$ cat src/rtl/rv_decode_stage.sv
// rtl/rv_decode_stage.sv - RISC-V decode/operand-fetch stage with 32x32 register file
// Optional writeback forwarding into the operand read path: define RV_DEC_BYPASS_EN.
module rv_decode_stage #(
   parameter int              XLEN         = 32,
   parameter logic [XLEN-1:0] RESET_PC_VAL = '0
) (
   input  logic            clk,
   input  logic            rst_n,
   input  logic            flush,
   input  logic            in_valid,
   output logic            in_ready,
   input  logic [31:0]     in_inst,
   input  logic [XLEN-1:0] in_pc,
   input  logic            wb_en,
   input  logic [4:0]      wb_rd,
   input  logic [XLEN-1:0] wb_data,
   output logic            out_valid,
   input  logic            out_ready,
   output logic [6:0]      opcode,
   output logic [2:0]      funct3,
   output logic [6:0]      funct7,
   output logic [XLEN-1:0] Op1,
   output logic [XLEN-1:0] Op2,
   output logic [XLEN-1:0] out_imm,
   output logic [XLEN-1:0] out_rs1_val,
   output logic [XLEN-1:0] out_rs2_val,
   output logic [4:0]      out_rd,
   output logic [XLEN-1:0] out_pc,
   output logic            out_illegal
);

   localparam logic [6:0] OPC_LUI    = 7'b0110111;
   localparam logic [6:0] OPC_AUIPC  = 7'b0010111;
   localparam logic [6:0] OPC_OP_IMM = 7'b0010011;
   localparam logic [6:0] OPC_OP     = 7'b0110011;
   localparam logic [6:0] OPC_LOAD   = 7'b0000011;
   localparam logic [6:0] OPC_STORE  = 7'b0100011;
   localparam logic [6:0] OPC_BRANCH = 7'b1100011;
   localparam logic [6:0] OPC_JAL    = 7'b1101111;
   localparam logic [6:0] OPC_JALR   = 7'b1100111;

   logic [4:0]      rs1_addr;
   logic [4:0]      rs2_addr;
   logic            accept;
   logic            take;
   logic            rf_we;

   logic [XLEN-1:0] rf_q [32];
   logic [XLEN-1:0] rf_d [32];

   logic [XLEN-1:0] rs1_val;
   logic [XLEN-1:0] rs2_val;
   logic [XLEN-1:0] imm_i;
   logic [XLEN-1:0] imm_s;
   logic [XLEN-1:0] imm_b;
   logic [XLEN-1:0] imm_u;
   logic [XLEN-1:0] imm_j;
   logic [XLEN-1:0] dec_op1;
   logic [XLEN-1:0] dec_op2;
   logic [XLEN-1:0] dec_imm;
   logic            dec_illegal;

   logic            valid_q,   valid_d;
   logic [6:0]      opcode_q,  opcode_d;
   logic [2:0]      funct3_q,  funct3_d;
   logic [6:0]      funct7_q,  funct7_d;
   logic [XLEN-1:0] op1_q,     op1_d;
   logic [XLEN-1:0] op2_q,     op2_d;
   logic [XLEN-1:0] imm_q,     imm_d;
   logic [XLEN-1:0] rs1_val_q, rs1_val_d;
   logic [XLEN-1:0] rs2_val_q, rs2_val_d;
   logic [4:0]      rd_q,      rd_d;
   logic [XLEN-1:0] pc_q,      pc_d;
   logic            illegal_q, illegal_d;

   assign rs1_addr = in_inst[19:15];
   assign rs2_addr = in_inst[24:20];

   // The stage can take a new instruction whenever its output slot is empty or draining.
   assign in_ready = !valid_q || out_ready;
   assign accept   = in_valid && in_ready;
   // A redirect drops whatever is being offered in the same cycle.
   assign take     = accept && !flush;
   assign rf_we    = wb_en && (wb_rd != 5'd0);

   // Register-file next state: single writeback port, x0 never written.
   always_comb begin
      for (int i = 0; i < 32; i++) begin
         rf_d[i] = rf_q[i];
      end
      if (rf_we) begin
         rf_d[wb_rd] = wb_data;
      end
   end

   // Register-file storage, cleared by reset.
   always_ff @(posedge clk) begin
      if (!rst_n) begin
         for (int i = 0; i < 32; i++) begin
            rf_q[i] <= '0;
         end
      end else begin
         for (int i = 0; i < 32; i++) begin
            rf_q[i] <= rf_d[i];
         end
      end
   end

   // Combinational operand read; x0 is hard-wired to zero.
   always_comb begin
      rs1_val = (rs1_addr == 5'd0) ? '0 : rf_q[rs1_addr];
      rs2_val = (rs2_addr == 5'd0) ? '0 : rf_q[rs2_addr];
`ifdef RV_DEC_BYPASS_EN
      if (rf_we && (wb_rd == rs1_addr)) begin
         rs1_val = wb_data;
      end
      if (rf_we && (wb_rd == rs2_addr)) begin
         rs2_val = wb_data;
      end
`endif
   end

   // Immediate formats, all sign-extended from inst[31].
   always_comb begin
      imm_i = XLEN'($signed(in_inst[31:20]));
      imm_s = XLEN'($signed({in_inst[31:25], in_inst[11:7]}));
      imm_b = XLEN'($signed({in_inst[31], in_inst[7], in_inst[30:25], in_inst[11:8], 1'b0}));
      imm_u = XLEN'($signed({in_inst[31:12], 12'b0}));
      imm_j = XLEN'($signed({in_inst[31], in_inst[19:12], in_inst[20], in_inst[30:21], 1'b0}));
   end

   // Operand and immediate selection by major opcode; unknown opcodes pass through zeroed.
   always_comb begin
      dec_op1     = '0;
      dec_op2     = '0;
      dec_imm     = '0;
      dec_illegal = 1'b0;
      case (in_inst[6:0])
         OPC_LUI: begin
            dec_op2 = imm_u;
            dec_imm = imm_u;
         end
         OPC_AUIPC: begin
            dec_op1 = in_pc;
            dec_op2 = imm_u;
            dec_imm = imm_u;
         end
         OPC_OP_IMM, OPC_LOAD: begin
            dec_op1 = rs1_val;
            dec_op2 = imm_i;
            dec_imm = imm_i;
         end
         OPC_OP: begin
            dec_op1 = rs1_val;
            dec_op2 = rs2_val;
            dec_imm = imm_i;
         end
         OPC_STORE: begin
            dec_op1 = rs1_val;
            dec_op2 = imm_s;
            dec_imm = imm_s;
         end
         OPC_BRANCH: begin
            dec_op1 = rs1_val;
            dec_op2 = rs2_val;
            dec_imm = imm_b;
         end
         OPC_JAL: begin
            dec_op1 = in_pc;
            dec_op2 = XLEN'(4);
            dec_imm = imm_j;
         end
         OPC_JALR: begin
            dec_op1 = in_pc;
            dec_op2 = XLEN'(4);
            dec_imm = imm_i;
         end
         default: begin
            dec_illegal = 1'b1;
         end
      endcase
   end

   // Output register next state: load on take, otherwise hold so a stall keeps outputs stable.
   always_comb begin
      valid_d   = valid_q;
      opcode_d  = opcode_q;
      funct3_d  = funct3_q;
      funct7_d  = funct7_q;
      op1_d     = op1_q;
      op2_d     = op2_q;
      imm_d     = imm_q;
      rs1_val_d = rs1_val_q;
      rs2_val_d = rs2_val_q;
      rd_d      = rd_q;
      pc_d      = pc_q;
      illegal_d = illegal_q;

      if (flush) begin
         valid_d = 1'b0;
      end else if (take) begin
         valid_d = 1'b1;
      end else if (out_ready) begin
         valid_d = 1'b0;
      end

      if (take) begin
         opcode_d  = in_inst[6:0];
         funct3_d  = in_inst[14:12];
         funct7_d  = in_inst[31:25];
         op1_d     = dec_op1;
         op2_d     = dec_op2;
         imm_d     = dec_imm;
         rs1_val_d = rs1_val;
         rs2_val_d = rs2_val;
         rd_d      = in_inst[11:7];
         pc_d      = in_pc;
         illegal_d = dec_illegal;
      end
   end

   // Output pipeline register.
   always_ff @(posedge clk) begin
      if (!rst_n) begin
         valid_q   <= 1'b0;
         opcode_q  <= '0;
         funct3_q  <= '0;
         funct7_q  <= '0;
         op1_q     <= '0;
         op2_q     <= '0;
         imm_q     <= '0;
         rs1_val_q <= '0;
         rs2_val_q <= '0;
         rd_q      <= '0;
         pc_q      <= RESET_PC_VAL;
         illegal_q <= 1'b0;
      end else begin
         valid_q   <= valid_d;
         opcode_q  <= opcode_d;
         funct3_q  <= funct3_d;
         funct7_q  <= funct7_d;
         op1_q     <= op1_d;
         op2_q     <= op2_d;
         imm_q     <= imm_d;
         rs1_val_q <= rs1_val_d;
         rs2_val_q <= rs2_val_d;
         rd_q      <= rd_d;
         pc_q      <= pc_d;
         illegal_q <= illegal_d;
      end
   end

   assign out_valid   = valid_q;
   assign opcode      = opcode_q;
   assign funct3      = funct3_q;
   assign funct7      = funct7_q;
   assign Op1         = op1_q;
   assign Op2         = op2_q;
   assign out_imm     = imm_q;
   assign out_rs1_val = rs1_val_q;
   assign out_rs2_val = rs2_val_q;
   assign out_rd      = rd_q;
   assign out_pc      = pc_q;
   assign out_illegal = illegal_q;

endmodule
$ cat config.mk
export PLATFORM = asap7
export DESIGN_NAME = rv_decode_stage
export DESIGN_NICKNAME = d
export VERILOG_FILES = /design/src/rtl/rv_decode_stage.sv
export SDC_FILE = /design/constraint.sdc
export NUM_CORES = 2
export LEC_CHECK = 0
export ABC_AREA = 0
export BUFFER_PORTS_ARGS = -buffer_cell BUFx2_ASAP7_75t_R
export CORE_MARGIN = 1
export CORE_UTILIZATION = 62
export CORNER = BC
export CTS_CLUSTER_DIAMETER = 40
export DETAILED_ROUTE_END_ITERATION = 8
export PLACE_DENSITY = 0.82
export RECOVER_POWER = 100
export SYNTH_ARGS = -nofsm -noshare
export SYNTH_HDL_FRONTEND = slang
export SYNTH_SLANG_ARGS = --single-unit
$ cat constraint.sdc
# times in ps, capacitances in fF
create_clock -name clk -period 320 [get_ports clk]
set_input_delay 96 -clock clk [delete_from_list [all_inputs] [get_ports clk]]
set_output_delay 96 -clock clk [all_outputs]
set_load 2 [all_outputs]
After elaboration in Yosys (flattened, before gate mapping)
Memories as Yosys holds them, arrays and structs flattened.
Index checks and enable logic that the tools add are counted.
Cells by class
  order comparisons: 2
  eq/ne operators: 9
  multiplexer cells: 46
  bitwise logic cells: 34
  reduce and logical (&&, ||, !) cells: 20
Operators by type and width (number)
  two-way mux 32 bit: 35
  bitwise mux 1024 bit: 1
  two-way mux 1024 bit: 1
  one-hot mux 32 bit (5 select lines): 2
  demux 32 bit (select 5 bit): 1
  one-hot mux 32 bit (2 select lines): 1
  OR 1 bit: 32
  equality test 7 x 6 -> 1 bit (second input constant): 3
  equality test 7 bit (second input constant): 3
  equality test 7 x 5 -> 1 bit (second input constant): 2
  zero test 5 bit: 2
  OR reduction 2 bit: 5
  OR reduction 9 bit: 1
  equality test 7 x 2 -> 1 bit (second input constant): 1
  >= comparator 6 bit (second input constant): 1
  less-than comparator 6 x 1 -> 1 bit (second input constant): 1
  inverter 5 -> 6 bit: 1
  two-way mux 1 bit: 5
  nonzero test 5 bit: 1
  OR reduction 5 bit: 1
  logical AND 1 bit: 4
  OR reduction 4 bit: 1
  OR reduction 3 bit: 1
  zero test 1 bit: 2
  other kinds (3): 3
Storage, ports and cells
  flip-flop bits (word level): 216
  memory bits (writable): 1024
  logic and storage cells: 124
  memories kept: 1
Memories
  rf_q: depth 32, bits a word 32, rd ports 34, clocked after Yosys merged registers in 0, write ports 32, line 48  | logic [XLEN-1:0] rf_q [32];

Logic depth before layout (Yosys ltp)
  depth after elaboration: 8
  mapped depth: 11

Least setup slack after synthesis
OpenSTA, ideal clock, no wires.
  kind: input -> register
  start point: input in_inst[15]
  end point: register op1_q[23] (netlist: Op1[23])
  setup time: 15.0 ps
  arrival time: 286.1 ps
  data required time: 305.0 ps
  setup slack: 18.9 ps
  stages: 10
  buffers on the path: 5
  cells stage by stage: BUFx3 > BUFx3 > BUFx3 > BUFx2 > BUFx2 > OA21x2 > AOI211x1 > OA33x2 > AOI211x1 > OA21x2
On the way
  word-level cells in the longest chain between the ends: 3
  elaborated cells on any way between the ends: 4
RTL lines
  start: declaration: line 12  | input logic [31:0] in_inst,
  memory (32 x 32 bit) or zero test 5 bit (tied branches)
  two-way mux 32 bit *: line 111  | rs1_val = (rs1_addr == 5'd0) ? '0 : rf_q[rs1_addr];
  one-hot mux 32 bit (2 select lines) *: line 138  | case (in_inst[6:0])
  end signal: assignment: line 242  | op1_q <= op1_d;
  end: declaration: line 67  | logic [XLEN-1:0] op1_q, op1_d;
Every way passes the cells marked *; elsewhere a longest branch is shown, timed or not.
A chain may end at the register's enable or synchronous reset.

Final worst setup path
  start point: input in_inst[21]
  end point: register rs2_val_q[28] (netlist: out_rs2_val[28])
On the way
  word-level cells in the longest chain between the ends: 2
  elaborated cells on any way between the ends: 3
RTL lines
  memory (32 x 32 bit) or zero test 5 bit (tied branches)
  two-way mux 32 bit *: line 112  | rs2_val = (rs2_addr == 5'd0) ? '0 : rf_q[rs2_addr];
  end signal: assignment: line 246  | rs2_val_q <= rs2_val_d;
  end: declaration: line 71  | logic [XLEN-1:0] rs2_val_q, rs2_val_d;
Marked as above.

==> flow_summary.ini <==
[status]
status = finished clean

[yosys]
netlist_area_um2 = 1001
synth_seq_cells = 1208
yosysUniqueCellTypes = 32
avgSynthCellArea_um2 = 0.1231
synthesis.instances = 8129
yosys_warnings = 1
syn_nets = 8236
yosysSeqAreaShare = 0.3519

[sta]
rsz0062_at_grt = no
finalMaxSlewViolations = 0
setup_viol = 0
period_minus_slack_ps = 302.6
finClkSkew_ps = 10.67
fin_ws_ps = 17.38
max-slew-margin-rel = 0.2993
fin_crit_sh = 0.9457
tightest_slew_ps = 224.2
finalHoldViolCount = 0
setup_tns_ps = 0
fmax_mhz = 3304

[power_and_ir_drop]
p_leak_nw = 733.1
ir_worst_vdd_mv = 7.485
powerDensity_nw_per_um2 = 12040

[clock_tree]
htree_levels = 3
numCtsBuffers = 66
postCtsSetupBuffers = 0
cts_tree = built
clock_latency_ps = 85
clock_path_buffers = 3
cts_hold_buf = 0
cts_resized = 0
root_buffer = BUFx8
clock-sinks = 1208
path_clk_slew_ps = 15

[finish]
final_cell_mix = OA211x2 (1852), NAND2x1 (1640), DFFHQNx1 (1208)
postLayoutCoreUtil = 0.6571
fillers = 7884
fin_nets = 8231
syn_to_final_growth_pct = 5.243
layout_commonest_cell = OA211x2
finalNonFillerCells = 8546
n_antenna_cell = 0
layout-drive-gt1-share = 0.4362

[worst_setup_path]
end_kind = flip-flop
startpoint = in_inst[21]
path_max_fanout = 28
critPathCapture = out_rs2_val[28]
crit_type = in -> reg
cp.arrival_ps = 378
reg2reg_depth = 6
r2r_slack_ps = 28
r2r-end = Op2[8]
critPathLaunchType = primary input
r2r-start = out_valid
required_ps = 395

[floorplanning]
die_area_um2 = 1779
top_level_ports = 324
initial_core_util = 0.6243
rows = 148
die_x_um = 42.18
die_h_um = 42.18
core_area_um2 = 1603

[route]
dr.pass1.iters = 5
viasPerCell = 9.728
ant_nets = 0
wirelength_mm = 30.67
dr_wl_m3_mm = 13.84
via_count = 83140
drc = 0
drtIter0Drc = 3014
routed.top_layer = M7
detail_route.wl_per_cell_um = 3.589
route.m4.wl_mm = 6.586
m2_length_mm = 8.557

[global_routing]
grt_max_degree = 89
grt_pass1_vias = 70310
overflow = 0
grt_use_total = 0.1982
grt_pass1_wl_mm = 43.29

[placement]
pre_cts_ws_ps = -18.53
dp_hpwl_mm = 20.50
gp_congestion = 0.6356
placedCellCount = 8427
portBuffers = 323

[min_path]
min_path_type = in -> reg

[flow_run]
max_cap_violations = 0
[synth_stat cells]
master       n  area, um^2
AO222x2     31       5.424
NAND2x1   1645       143.9
AND3x1     109       9.535
AOI221x1    16       3.266
AO22x1      14       1.837
BUFx3       46       4.024
AND4x1       4      0.4082
AO31x2      29       6.765
AO211x2      8       1.866
AOI22x1      1      0.1458
AO33x2      28       4.082
OR3x1      229       20.03
AO32x1       7      0.8165
AOI211x1    58       10.15
OA211x2   1852       216.0
OR4x1       65       6.634
NOR2x1      15       1.312
XOR2x2       1      0.1604
AO221x1     75       10.94
OA33x2       4      0.5832
NOR3x1       1      0.1604
BUFx2      870       63.42
OR2x2       81       7.086
AO21x1     368       32.19
OAI21x1     55       6.415
INVx1      755       33.02
AND2x2      94       8.223
BUFx4f       3      0.3499
OA221x2     24       5.599
OA21x2     430       43.89
DFFHQNx1  1208       352.3
BUFx6f       3      0.4374
[worst max-delay path: stages]
cell and delay, ps:
BUFx2 25, INVx1 33, BUFx2 50, BUFx3 37, OA211x2 31, OA21x2 17
OR4x1 26, AO31x2 22, OA21x2 20
[layout make-up]
| cell class | count | area [um^2] | area share |
|---|---|---|---|
| well taps | 371 | 10.82 | 0.01027 |
| clock inverters | 13 | 1.210 | 0.001149 |
| flip-flops and latches | 1208 | 352.3 | 0.3344 |
| repair buffers | 849 | 79.83 | 0.07578 |
| multi-input cells | 5244 | 547.8 | 0.5201 |
| inverters | 755 | 33.13 | 0.03145 |
| clock buffers | 106 | 28.36 | 0.02692 |
[report_power, final]
group          total [mW]  switching, mW  leakage (nW)  internal [mW]
Clock                4.64           2.14          28.9           2.51
Combinational        2.11           1.18           506          0.931
Sequential           5.93         0.0740           199           5.85
[cells by family after synthesis]
kind of cell,after synthesis,synth area share
XOR/XNOR,1,0.0001602
AND/OR/NAND/NOR,2243,0.1971
AO/OA/AOI/OAI,3000,0.3496
buffers and inverters,1677,0.1012
flip-flops,1208,0.3519
[worst min-delay path by stage]
stage	start	depth (start not counted)	slack, ps	end
after detailed placement	out_rs2_val[2]	1	41	out_rs2_val[2]
after CTS	in_pc[10]	2	21	Op1[10]
after floorplan	out_rs2_val[0]	1	39	out_rs2_val[0]
after global routing	in_pc[10]	2	26	Op1[10]
final	in_pc[10]	2	33	Op1[10]
after global placement	out_rs2_val[2]	1	41	out_rs2_val[2]
[through the flow]
step / cell area [um^2] / hold slack, ps / power [mW]
4_1_cts: 1059 / 20.63 / 12.61
2_1_floorplan: 1001 / 39.07 / 7.710
3_5_place_dp: 1030 / 40.64 / 8.188
6_report: 1053 / 33.04 / 12.68
5_1_grt: 1053 / 26.38 / 12.82
3_3_place_gp: 1030 / 40.51 / 8.171
[flip-flops by register name (all words and copies together), names as in the netlist, 7 cells and up]
signal       cells
out_rs1_val     32
out_imm         32
Op1             32
rf_q           992
out_rs2_val     32
opcode           7
Op2             32
out_pc          32
funct7           7
[routing by layer]
metal / vias up / track usage
M1: 28620 / -
M2: 43970 / 0.4407
M3: 9420 / 0.3835
M4: 1074 / 0.08625
M5: 50 / 0.06391
M6: 6 / 0.0006287
M7: - / 0.001092
Note: power is estimated with default switching activity, not from simulation.
